File: config.mk
export PLATFORM = ihp-sg13g2
export DESIGN_NAME = arm7tdmi_mmu_arbiter_flat
export DESIGN_NICKNAME = d
export VERILOG_FILES = /design/src/rtl/arm7tdmi_mmu_arbiter_if.sv /design/src/rtl/arm7tdmi_mmu_arbiter.sv /design/src/flat_wrapper.sv
export SDC_FILE = /design/constraint.sdc
export NUM_CORES = 1
export LEC_CHECK = 0
export ABC_AREA = 1
export CAP_MARGIN = 10
export CORE_MARGIN = 25
export CORE_UTILIZATION = 45
export DETAILED_ROUTE_END_ITERATION = 6
export DONT_BUFFER_PORTS = 1
export PLACE_DENSITY = 0.59
export REMOVE_ABC_BUFFERS = 1
export SETUP_SLACK_MARGIN = 0.2
export SLEW_MARGIN = 20
export SYNTH_ARGS = -nofsm -noshare
export SYNTH_HDL_FRONTEND = slang
export SYNTH_SLANG_ARGS = --single-unit
File: constraint.sdc
create_clock -name clk -period 1.33 [get_ports clk]
set_input_delay 0.133 -clock clk [delete_from_list [all_inputs] [get_ports clk]]
set_output_delay 0.133 -clock clk [all_outputs]
set_load 0.005 [all_outputs]
File: src/rtl/arm7tdmi_mmu_arbiter_if.sv
// CPU-side bus bundle between the I/D requesters, the arbiter and the MMU cpu_* port.
// The slave modport is the arbiter's view; master is the requesters'/MMU's view.
interface arm7tdmi_mmu_arbiter_if #(
   parameter int ADDR_WIDTH = 32
);
   logic                  i_req;
   logic [ADDR_WIDTH-1:0] i_vaddr;
   logic [31:0]           i_rdata;
   logic                  i_ready;
   logic                  i_abort;

   logic                  d_req;
   logic                  d_write;
   logic [1:0]            d_size;
   logic [ADDR_WIDTH-1:0] d_vaddr;
   logic [31:0]           d_wdata;
   logic [31:0]           d_rdata;
   logic                  d_ready;
   logic                  d_abort;

   logic                  m_req;
   logic                  m_write;
   logic [1:0]            m_size;
   logic [ADDR_WIDTH-1:0] m_vaddr;
   logic [31:0]           m_wdata;
   logic [31:0]           m_rdata;
   logic                  m_ready;
   logic                  m_abort;

   modport slave (
      input  i_req, i_vaddr,
      output i_rdata, i_ready, i_abort,
      input  d_req, d_write, d_size, d_vaddr, d_wdata,
      output d_rdata, d_ready, d_abort,
      output m_req, m_write, m_size, m_vaddr, m_wdata,
      input  m_rdata, m_ready, m_abort
   );

   modport master (
      output i_req, i_vaddr,
      input  i_rdata, i_ready, i_abort,
      output d_req, d_write, d_size, d_vaddr, d_wdata,
      input  d_rdata, d_ready, d_abort,
      input  m_req, m_write, m_size, m_vaddr, m_wdata,
      output m_rdata, m_ready, m_abort
   );
endinterface

File: src/rtl/arm7tdmi_mmu_arbiter.sv
// Shares the MMU CPU port between I-fetch and data requesters and sequences TLB flush-all.
// Optional macro ARB_STATS_EN adds grant/abort statistics counters.
module arm7tdmi_mmu_arbiter #(
   parameter int ADDR_WIDTH   = 32,
   parameter int STARVE_LIMIT = 4
) (
   input  logic                        clk,
   input  logic                        rst_n,
   arm7tdmi_mmu_arbiter_if.slave       bus,
   input  logic                        flush_req,
   output logic                        flush_ack,
   output logic                        tlb_flush_all,
   output logic                        arb_busy
`ifdef ARB_STATS_EN
   ,
   output logic [31:0]                 stat_i_grants,
   output logic [31:0]                 stat_d_grants,
   output logic [31:0]                 stat_aborts
`endif
);

   localparam int CNT_W = $clog2(STARVE_LIMIT + 1);
   localparam logic [CNT_W-1:0] STARVE_MAX = CNT_W'(STARVE_LIMIT);

   localparam logic [1:0] IDLE    = 2'd0;
   localparam logic [1:0] GRANT_I = 2'd1;
   localparam logic [1:0] GRANT_D = 2'd2;
   localparam logic [1:0] FLUSH   = 2'd3;

   logic [1:0]       state;
   logic [1:0]       state_nxt;
   logic [CNT_W-1:0] starve_cnt;
   logic [CNT_W-1:0] starve_nxt;
   logic             grant_i;
   logic             grant_d;
   logic             done;

   assign grant_i = (state == GRANT_I);
   assign grant_d = (state == GRANT_D);
   assign done    = bus.m_ready | bus.m_abort;

   always_comb begin
      state_nxt = state;
      case (state)
         IDLE: begin
            if (flush_req)
               state_nxt = FLUSH;
            else if (bus.i_req && (starve_cnt == STARVE_MAX))
               state_nxt = GRANT_I;
            else if (bus.d_req)
               state_nxt = GRANT_D;
            else if (bus.i_req)
               state_nxt = GRANT_I;
         end
         GRANT_I, GRANT_D: begin
            if (done)
               state_nxt = IDLE;
         end
         default: state_nxt = IDLE;
      endcase
   end

   // Counter only moves on the IDLE->GRANT decision; a flush leaves it untouched.
   always_comb begin
      starve_nxt = starve_cnt;
      if ((state == IDLE) && ((state_nxt == GRANT_I) || (state_nxt == GRANT_D))) begin
         if ((state_nxt == GRANT_D) && bus.i_req)
            starve_nxt = (starve_cnt == STARVE_MAX) ? starve_cnt : starve_cnt + 1'b1;
         else
            starve_nxt = '0;
      end
   end

   always_ff @(posedge clk or negedge rst_n) begin
      if (!rst_n) begin
         state      <= IDLE;
         starve_cnt <= '0;
      end else begin
         state      <= state_nxt;
         starve_cnt <= starve_nxt;
      end
   end

   assign bus.m_req   = grant_i | grant_d;
   assign bus.m_write = grant_d & bus.d_write;
   assign bus.m_size  = grant_i ? 2'b10 : (grant_d ? bus.d_size : 2'b00);
   assign bus.m_vaddr = grant_i ? bus.i_vaddr : (grant_d ? bus.d_vaddr : '0);
   assign bus.m_wdata = grant_d ? bus.d_wdata : '0;

   assign bus.i_ready = grant_i & bus.m_ready & ~bus.m_abort;
   assign bus.i_abort = grant_i & bus.m_abort;
   assign bus.i_rdata = (grant_i & done) ? bus.m_rdata : '0;

   assign bus.d_ready = grant_d & bus.m_ready & ~bus.m_abort;
   assign bus.d_abort = grant_d & bus.m_abort;
   assign bus.d_rdata = (grant_d & done) ? bus.m_rdata : '0;

   assign tlb_flush_all = (state == FLUSH);
   assign flush_ack     = (state == FLUSH);
   assign arb_busy      = (state != IDLE);

`ifdef ARB_STATS_EN
   always_ff @(posedge clk or negedge rst_n) begin
      if (!rst_n) begin
         stat_i_grants <= '0;
         stat_d_grants <= '0;
         stat_aborts   <= '0;
      end else begin
         if ((state == IDLE) && (state_nxt == GRANT_I))
            stat_i_grants <= stat_i_grants + 32'd1;
         if ((state == IDLE) && (state_nxt == GRANT_D))
            stat_d_grants <= stat_d_grants + 32'd1;
         if ((grant_i | grant_d) && bus.m_abort)
            stat_aborts <= stat_aborts + 32'd1;
      end
   end
`endif

endmodule

File: src/flat_wrapper.sv
// flat-port wrapper written by rule: the top's interface ports become plain ports
module arm7tdmi_mmu_arbiter_flat 
#(
   parameter int ADDR_WIDTH   = 32,
   parameter int STARVE_LIMIT = 4
)
  (clk, rst_n, flush_req, flush_ack, tlb_flush_all, arb_busy, bus_i_req, bus_i_vaddr, bus_i_rdata, bus_i_ready, bus_i_abort, bus_d_req, bus_d_write, bus_d_size, bus_d_vaddr, bus_d_wdata, bus_d_rdata, bus_d_ready, bus_d_abort, bus_m_req, bus_m_write, bus_m_size, bus_m_vaddr, bus_m_wdata, bus_m_rdata, bus_m_ready, bus_m_abort);
  arm7tdmi_mmu_arbiter_if #(.ADDR_WIDTH(ADDR_WIDTH)) bus_i ();
  input  logic clk;
  input  logic rst_n;
  input  logic flush_req;
  output logic flush_ack;
  output logic tlb_flush_all;
  output logic arb_busy;
  input wire logic [$bits(bus_i.i_req)-1:0] bus_i_req;
  input wire logic [$bits(bus_i.i_vaddr)-1:0] bus_i_vaddr;
  output wire logic [$bits(bus_i.i_rdata)-1:0] bus_i_rdata;
  output wire logic [$bits(bus_i.i_ready)-1:0] bus_i_ready;
  output wire logic [$bits(bus_i.i_abort)-1:0] bus_i_abort;
  input wire logic [$bits(bus_i.d_req)-1:0] bus_d_req;
  input wire logic [$bits(bus_i.d_write)-1:0] bus_d_write;
  input wire logic [$bits(bus_i.d_size)-1:0] bus_d_size;
  input wire logic [$bits(bus_i.d_vaddr)-1:0] bus_d_vaddr;
  input wire logic [$bits(bus_i.d_wdata)-1:0] bus_d_wdata;
  output wire logic [$bits(bus_i.d_rdata)-1:0] bus_d_rdata;
  output wire logic [$bits(bus_i.d_ready)-1:0] bus_d_ready;
  output wire logic [$bits(bus_i.d_abort)-1:0] bus_d_abort;
  output wire logic [$bits(bus_i.m_req)-1:0] bus_m_req;
  output wire logic [$bits(bus_i.m_write)-1:0] bus_m_write;
  output wire logic [$bits(bus_i.m_size)-1:0] bus_m_size;
  output wire logic [$bits(bus_i.m_vaddr)-1:0] bus_m_vaddr;
  output wire logic [$bits(bus_i.m_wdata)-1:0] bus_m_wdata;
  input wire logic [$bits(bus_i.m_rdata)-1:0] bus_m_rdata;
  input wire logic [$bits(bus_i.m_ready)-1:0] bus_m_ready;
  input wire logic [$bits(bus_i.m_abort)-1:0] bus_m_abort;
  assign bus_i.i_req = bus_i_req;
  assign bus_i.i_vaddr = bus_i_vaddr;
  assign bus_i_rdata = bus_i.i_rdata;
  assign bus_i_ready = bus_i.i_ready;
  assign bus_i_abort = bus_i.i_abort;
  assign bus_i.d_req = bus_d_req;
  assign bus_i.d_write = bus_d_write;
  assign bus_i.d_size = bus_d_size;
  assign bus_i.d_vaddr = bus_d_vaddr;
  assign bus_i.d_wdata = bus_d_wdata;
  assign bus_d_rdata = bus_i.d_rdata;
  assign bus_d_ready = bus_i.d_ready;
  assign bus_d_abort = bus_i.d_abort;
  assign bus_m_req = bus_i.m_req;
  assign bus_m_write = bus_i.m_write;
  assign bus_m_size = bus_i.m_size;
  assign bus_m_vaddr = bus_i.m_vaddr;
  assign bus_m_wdata = bus_i.m_wdata;
  assign bus_i.m_rdata = bus_m_rdata;
  assign bus_i.m_ready = bus_m_ready;
  assign bus_i.m_abort = bus_m_abort;
  arm7tdmi_mmu_arbiter #(.ADDR_WIDTH(ADDR_WIDTH), .STARVE_LIMIT(STARVE_LIMIT)) u_core (.clk(clk), .rst_n(rst_n), .bus(bus_i), .flush_req(flush_req), .flush_ack(flush_ack), .tlb_flush_all(tlb_flush_all), .arb_busy(arb_busy));
endmodule
Yosys cells after proc, flatten, opt, wreduce, memory -nomap -nowiden:

Cells that the tools add are included.
W data, S select, Z words.

* flip-flop bits (word level): 5
* latch bits: 0
* bits in writable memories: 0
* ROM bits: 0
* bits of input ports: 138
* output and inout bits: 139
* word-level logic and storage cells: 45
* memories: 0

* $add $sub $neg: 1
* multiply operators: 0
* divide/modulo/power cells: 0
* order comparisons: 0
* equal/unequal tests: 7
* shift-type cells: 0
* mux-type cells: 15
* bitwise logic cells: 12
* reductions and logical operators: 8

Operators with widths (number)
* $mux W32: 5
* $mux W2: 7
* $and A1 B1 Y1: 9
* $eq A2 B2 Y1 const B: 3
* $mux W3: 2
* $eq A2 B1 Y1 const B: 2
* $pmux W2 S2: 1
* $add A3 B1 Y3 const B: 1
* $eq A3 B3 Y1 const B: 1
* $logic_and A1 B1 Y1: 3
* $logic_not A2 Y1: 1
* $ne A2 B2 Y1 const B: 1
* $or A1 B1 Y1: 2
* $reduce_and A2 Y1: 1
* $reduce_bool A2 Y1: 1
* $reduce_or A2 Y1: 1
* $logic_or A1 B1 Y1: 1
* $not A1 Y1: 1

Longest topological paths before layout:

Gate-level depths: netlist of the first run.

* depth in word-level cells: 9
* depth in mapped cells: 12
* gate-level depth less buffers: 12

Worst setup path before layout of the first run:

Ideal clock, no wire load.

* kind: register to output
* start: reg u_core.state[0]
* end: out bus_i_rdata[10]
* data arrival time: 771 ps
* required time: 1197 ps
* setup slack: 426 ps
* cell stages (with the launch flop): 7
* buffers on the path: 3
* cell sequence: dfrbpq_1 > nand2_1 > buf_2 > nand2b_1 > buf_1 > buf_1 > nor2_1

* word-level cells in the longest chain between the ends: 3

Ends and longest elaborated chain
* start, declared: RTL line arm7tdmi_mmu_arbiter.sv:30 `logic [1:0] state;`
* start signal, assigned: RTL line arm7tdmi_mmu_arbiter.sv:79 `state <= state_nxt;`
* $eq A2 B1 Y1: RTL line arm7tdmi_mmu_arbiter.sv:38 `assign grant_i = (state == GRANT_I);`
* $and A1 B1 Y1: RTL line arm7tdmi_mmu_arbiter.sv:92 `assign bus.i_rdata = (grant_i & done) ? bus.m_rdata : '0;`
* $mux W32: RTL line arm7tdmi_mmu_arbiter.sv:92
* end, declared: RTL line flat_wrapper.sv:17 `output wire logic [$bits(bus_i.i_rdata)-1:0] bus_i_rdata;`

Every way passes these cells.

Worst setup path in the final report of the first run:

* start: reg u_core.state[1]
* end: out bus_d_rdata[20]

* word-level cells in the longest chain between the ends: 3

Ends and longest elaborated chain
* $eq A2 B2 Y1: RTL line arm7tdmi_mmu_arbiter.sv:39 `assign grant_d = (state == GRANT_D);`
* $and A1 B1 Y1: RTL line arm7tdmi_mmu_arbiter.sv:96 `assign bus.d_rdata = (grant_d & done) ? bus.m_rdata : '0;`
* $mux W32: RTL line arm7tdmi_mmu_arbiter.sv:96
* end, declared: RTL line flat_wrapper.sv:25 `output wire logic [$bits(bus_i.d_rdata)-1:0] bus_d_rdata;`

Every way passes these cells.

==> results of run 1 <==
kinds of logic after synthesis:
| family | Yosys count | share of synthesized area [%] |
|---|---|---|
| DFF | 5 | 9.74 |
| AOI/OAI and AO/OA | 36 | 13.0 |
| buffers and inverters | 99 | 22.9 |
| xor gates and xnor gates | 1 | 0.577 |
| and+or+nand+nor | 174 | 53.8 |
report_power, final:
part / switching [W] / internal, W
clock: 0.0000417 / 0.0000843
sequential: 0.0000309 / 0.000276
combinational: 0.00108 / 0.000630
timing repair:
item,4_1_cts,5_1_grt
setup buffers,3,5
gates resized for setup,25,55
pin swaps,4,5
setup endpoints to repair,71,87
area by class of cell:
cell class                 instances  area (um2)
clock buffer                       3        43.5
clock inverter                     1        5.44
fill                             322        2290
inverter                          80         443
multi-input combinational        211        1830
sequential                         5         249
timing repair buffer              38         448
cells in the final DEF, fill, tap and decap left out, drive strengths merged:
cell,count
nand2b,3
buf,41
inv,81
dfrbpq,5
nor2b,34
nand3,2
nor2,74
nor3,2
o21ai,33
nand4,1
xor2,1
nand2,58
a21oi,3
layer usage:
metal | wire, um | GRT usage, % | up-vias
Metal5 | 0 | 0 | -
Metal1 | - | - | 946
Metal4 | 260 | 0 | 0
Metal3 | 6500 | 18.2 | 60
Metal2 | 6500 | 24.3 | 857
sequential cells by signal, indices dropped and copies added (netlist names):
name,cells
u_core.starve_cnt,3
u_core.state,2
metrics by stage:
stage / total power, W / worst slack, ns
5_1_grt: 0.00234 / 0.164
3_3_place_gp: 0.00162 / 0.263
3_5_place_dp: 0.00163 / 0.238
2_1_floorplan: 0.00113 / -0.248
6_report: 0.00214 / 0.245
4_1_cts: 0.00187 / 0.175
worst register-to-register path: stages (launching register included):
cell and delay, ns:
dfrbpq_1 0.19, nor2_1 0.09, nand2_1 0.09, nand2_1 0.04, nand2_1 0.07, nand2_1 0.04
nand2_1 0.09, nand2_2 0.07, nand2_1 0.07, nand2_2 0.05, nand2_1 0.05, nand2_1 0.03
worst max-delay path by stage:
stage / slack [ns] / to / start / depth (start not counted)
final: 0.25 / bus_d_rdata[20] / u_core.state[1] / 7
after global routing: 0.16 / bus_d_rdata[20] / u_core.state[1] / 7
after CTS: 0.17 / bus_m_vaddr[27] / u_core.state[1] / 7
after detailed placement: 0.24 / bus_m_vaddr[15] / u_core.state[0] / 5
after global placement: 0.26 / bus_m_vaddr[10] / u_core.state[0] / 5
after floorplan: -0.25 / bus_i_rdata[0] / u_core.state[0] / 3
==> flow_summary.toml, run 1 <==
[place]
io_buffers = 0
placed_area_um2 = 2590
hpwl_um = 12100
finalWeightedCongestion = 0.696
placed_cells = 326

[layout]
layout.cells.non_filler = 338
area_growth_pct = 20.2
postLayoutCoreUtil_pct = 56.9
final_area_um2 = 3020
final_layout_size_suffix_gt1_share_pct = 21.0
antenna_cells = 0
layout.nets = 477

[critical_path]
r2r_end = "u_core.starve_cnt[0]"
arrival_ns = 0.95
max_stage_delay_ns = 0.20
path_class = "reg -> out"
cpLargestDelayFamily = "simple AND/OR/NAND/NOR gates"
ff2ff_setup_slack_ns = 0.32
cp_common_cell = "buf_1"
path_cells = "inv_2 -> nor2_2 -> nand2_2 -> buf_1 -> buf_1 -> buf_1 -> nor2_1"
rr_worst_depth = 11
crit_fanout = 3
startpoint_type = "flop"
required_ns = 1.20
crit_slowest_cell = "dfrbpq_2"
critPathBufInv = 4
timing.rr.start = "u_core.starve_cnt[0]"
cp-end-kind = "primary output"

[logic_synthesis]
ys_warn_count = 1
synth-main-ff-cell = "dfrbpq_1"
yosysTopAreaCell = "nor2_1"
synth_area_per_cell_um2 = 7.98
syn_inst = 315
synth-seq-area-share_pct = 9.74
netlist_area_um2 = 2510
ys_types = 17
synthTopCellsByArea = "nor2_1, inv_1, nand2_1, nor2b_1, o21ai_1"
synth_seq_cells = 5
synth_most_common_cell = "inv_1"
synth_top_cell_area_share_pct = 20.8
synth_commonest_cells = "inv_1, nor2_1, nand2_1"

[floorplan]
taps = 0
dieArea_um2 = 15600
start_util_pct = 47.4
ios = 277
die_height_um = 125
num_rows = 19
core_area_um2 = 5310
die_w_um = 125

[cts]
cts_num_sinks = 5
cts_buffers = 3
tritoncts = "built"
clk_path_buf_depth = 2
ctsHtreeMaxLevel = 1
insertion_delay_ns = 0.16
path_clk_slew_ns = 0.03
root_buffer = "buf_4"
cts_hold_buf = 0

[routing]
vias = 1863
drc_errors = 0
viasPerCell = 5.51
post_drt_wl_per_cell_um = 39.2
antenna_left = 0
dr.first_iter.drc_count = 123
wl_um = 13300
drtPass1Iterations = 4

[sta]
setup_tns_ns = 0
hold_slack_ns = 0.0680
fmax_mhz = 922
finalHoldViolCount = 0
worst_slew_pin_slew_ns = 0.179
period_share_pct = 81.6
setup_violations = 0
rsz0062_at_grt = "yes"
period_minus_slack_ns = 1.08
skew_ns = 0.00229
drv_fanout = 0
maxSlewHeadroom_pct = 92.9
slew_viol_final = 0

[power_and_ir_drop]
irDropWorstVdd_v = 0.00422
p_per_area_nw_per_um2 = 709
p_leak_nw = 157

[min_path]
hold_class = "in -> async"

[grt]
grt_max_degree = 9
overflow = 0
grt_pass1_vias = 1725
grt_use_total_pct = 10.5
grt_pass1_wl_um = 16800
antenna_found_initial = 0

[flow_run]
maxCapViolCount = 0

[run_status]
status = "completed"
(Power assumes the default switching activity.)
==> inputs of run 2 (changes only) <==
--- a/config.mk
+++ b/config.mk
@@ -11,7 +11,7 @@
 export CORE_UTILIZATION = 45
 export DETAILED_ROUTE_END_ITERATION = 6
 export DONT_BUFFER_PORTS = 1
-export PLACE_DENSITY = 0.59
+export PLACE_DENSITY = 0.61
 export REMOVE_ABC_BUFFERS = 1
 export SETUP_SLACK_MARGIN = 0.2
 export SLEW_MARGIN = 20
==> constraint.sdc (replaced) <==
create_clock -name clk -period 0.9 [get_ports clk]
set_input_delay 0.09 -clock clk [delete_from_list [all_inputs] [get_ports clk]]
set_output_delay 0.09 -clock clk [all_outputs]
set_load 0.005 [all_outputs]
==> run 2 against run 1 <==
  * Global-route usage up 1.5 points
  * Utilization increased by 30 points
  * Critical endpoint is now bus_m_vaddr[17]
  * Worst setup slack worse by 0.43 ns
  * Via count is 23% higher
  * Sequential share of layout area fell by 2.8 points
  * The flow now finishes with violations (setup timing)
==> flow_summary.toml, run 2 (synthesis gave the netlist of run 1 again) <==
[sta]
setup_violations = 139
drv_fanout = 0
slew_viol_final = 0
finalHoldViolCount = 0
worst_slack_ns = -0.187
period_share_pct = 121
fmax_mhz = 920
period_minus_slack_ns = 1.09
skew_ns = 0.000711
maxSlewHeadroom_pct = 91.1
setup_tns_ns = -12.33
worst_slew_pin_slew_ns = 0.222
rsz0062_at_grt = "yes"

[routing]
dr.first_iter.drc_count = 161
dr_wl_metal4_um = 905
viasPerCell = 6.03
drtPass1Iterations = 4
antenna_left = 0
drc_errors = 0
metal3WireLength_um = 7180
vias = 2292
wl_um = 16200
post_drt_wl_per_cell_um = 42.7
metal2_length_um = 8150
maxUsedRoutingLayer = "Metal4"

[floorplan]
core_area_um2 = 5310
ios = 277
die_w_um = 125
dieArea_um2 = 15600
start_util_pct = 47.4
taps = 0
die_height_um = 125
num_rows = 19

[layout]
antenna_cells = 0
largest_register_ffs = 3
final_area_um2 = 4620
largest_register = "u_core.starve_cnt"
layout.nets = 519
layout.cells.non_filler = 380
postLayoutCoreUtil_pct = 87.0
area_growth_pct = 83.7
n_fill_cell = 160
final_layout_size_suffix_gt1_share_pct = 56.1
layout_common_cells = "inv_1, nor2_2, nand2_2"
final_common_cell = "inv_1"
reg_top3 = "u_core.starve_cnt (3), u_core.state (2)"

[place]
placed_cells = 336
io_buffers = 0
finalWeightedCongestion = 0.700
dp_slack_ns = -0.0741
placed_area_um2 = 2730
hpwl_um = 11700

[grt]
grt_max_degree = 9
grt_pass1_wl_um = 19300
antenna_found_initial = 0
grt_use_total_pct = 12.0
overflow = 0
grt_pass1_vias = 2023

[critical_path]
path_class = "reg -> out"
crit_fanout = 7
timing.rr.start = "u_core.state[0]"
startpoint_type = "flop"
ff2ff_setup_slack_ns = -0.14
arrival_ns = 1.00
rr_worst_depth = 10
cp-end-kind = "primary output"
r2r_end = "u_core.starve_cnt[2]"
required_ns = 0.81

[cts]
cts_buffers = 3
insertion_delay_ns = 0.16
cts_hold_buf = 0
tritoncts = "built"
cts_num_sinks = 5
path_clk_slew_ns = 0.03
ctsHtreeMaxLevel = 1
clk_path_buf_depth = 2
root_buffer = "buf_4"

[power_and_ir_drop]
irDropWorstVdd_v = 0.0111
p_per_area_nw_per_um2 = 1260
p_leak_nw = 107

[run_status]
status = "finished, violations left"
violations = "setup timing"

[min_path]
hold_class = "in -> async"

[flow_run]
maxCapViolCount = 0
run 2: changes by cell type in the layout (fill, tap and decap cells not counted), moves of 3 or more:
cell / change
inv_2: +3
nor2_2: +39
nand2_1: -36
nor2b_2: +30
buf_1: +13
buf_2: +3
buf_8: +14
nand2_2: +36
buf_4: -6
buf_16: +18
inv_1: -4
nor2_1: -39
nor2b_1: -30
run 2: how the worst max path moves through the flow:
stage	from	to	slack [ns]	cells after the start
2_1_floorplan	u_core.state[0]	bus_i_rdata[0]	-0.63	3
3_3_place_gp	u_core.state[0]	bus_i_rdata[6]	-0.05	6
3_5_place_dp	u_core.state[0]	u_core.starve_cnt[1]	-0.07	10
4_1_cts	u_core.state[1]	bus_i_rdata[6]	-0.16	7
5_1_grt	u_core.state[0]	u_core.starve_cnt[1]	-0.23	10
6_report	u_core.state[1]	bus_m_vaddr[17]	-0.19	8
run 2: layout make-up:
cell class              count  area (um2)  share of cell area [%]
multi-input cells         211        2240                    48.5
repair buffers             80        1630                    35.3
inverters                  80         454                    9.82
flip-flops and latches      5         249                    5.38
clock buffers               3        43.5                   0.943
clock inverters             1        5.44                   0.118
run 2: metal layers:
layer,up-vias,global-route usage [%]
Metal3,126,19.3
Metal4,0,0.119
Metal2,1133,29.6
Metal5,-,0
Metal1,1033,-
run 2: through the flow:
step                hold slack, ns  power [W]
floorplan                    0.187    0.00167
global placement             0.191    0.00260
detailed placement           0.191    0.00259
CTS                         0.0251    0.00471
global route                0.0209    0.00611
finish                      0.0254    0.00583
run 2: timing repair:
| action | CTS | global route |
|---|---|---|
| resized for setup | 169 | 85 |
| pin swaps | 13 | 25 |
| hold endpoints to repair | 0 | 0 |
| setup buffers | 22 | 18 |
| endpoints found under the setup margin | 142 | 144 |
run 2: power breakdown:
group          internal [W]  switching, W  total (W)
sequential         0.000407     0.0000416   0.000449
combinational       0.00281       0.00238    0.00519
clock              0.000125     0.0000700   0.000195
total               0.00334       0.00249    0.00583
run 2: worst max-delay path, cell delays in order, from the launching register on:
cell,delay [ns]
dfrbpq_2,0.20
inv_4,0.03
nor2_2,0.10
buf_2,0.12
buf_8,0.09
buf_16,0.07
buf_16,0.07
nand2_2,0.06
o21ai_1,0.11
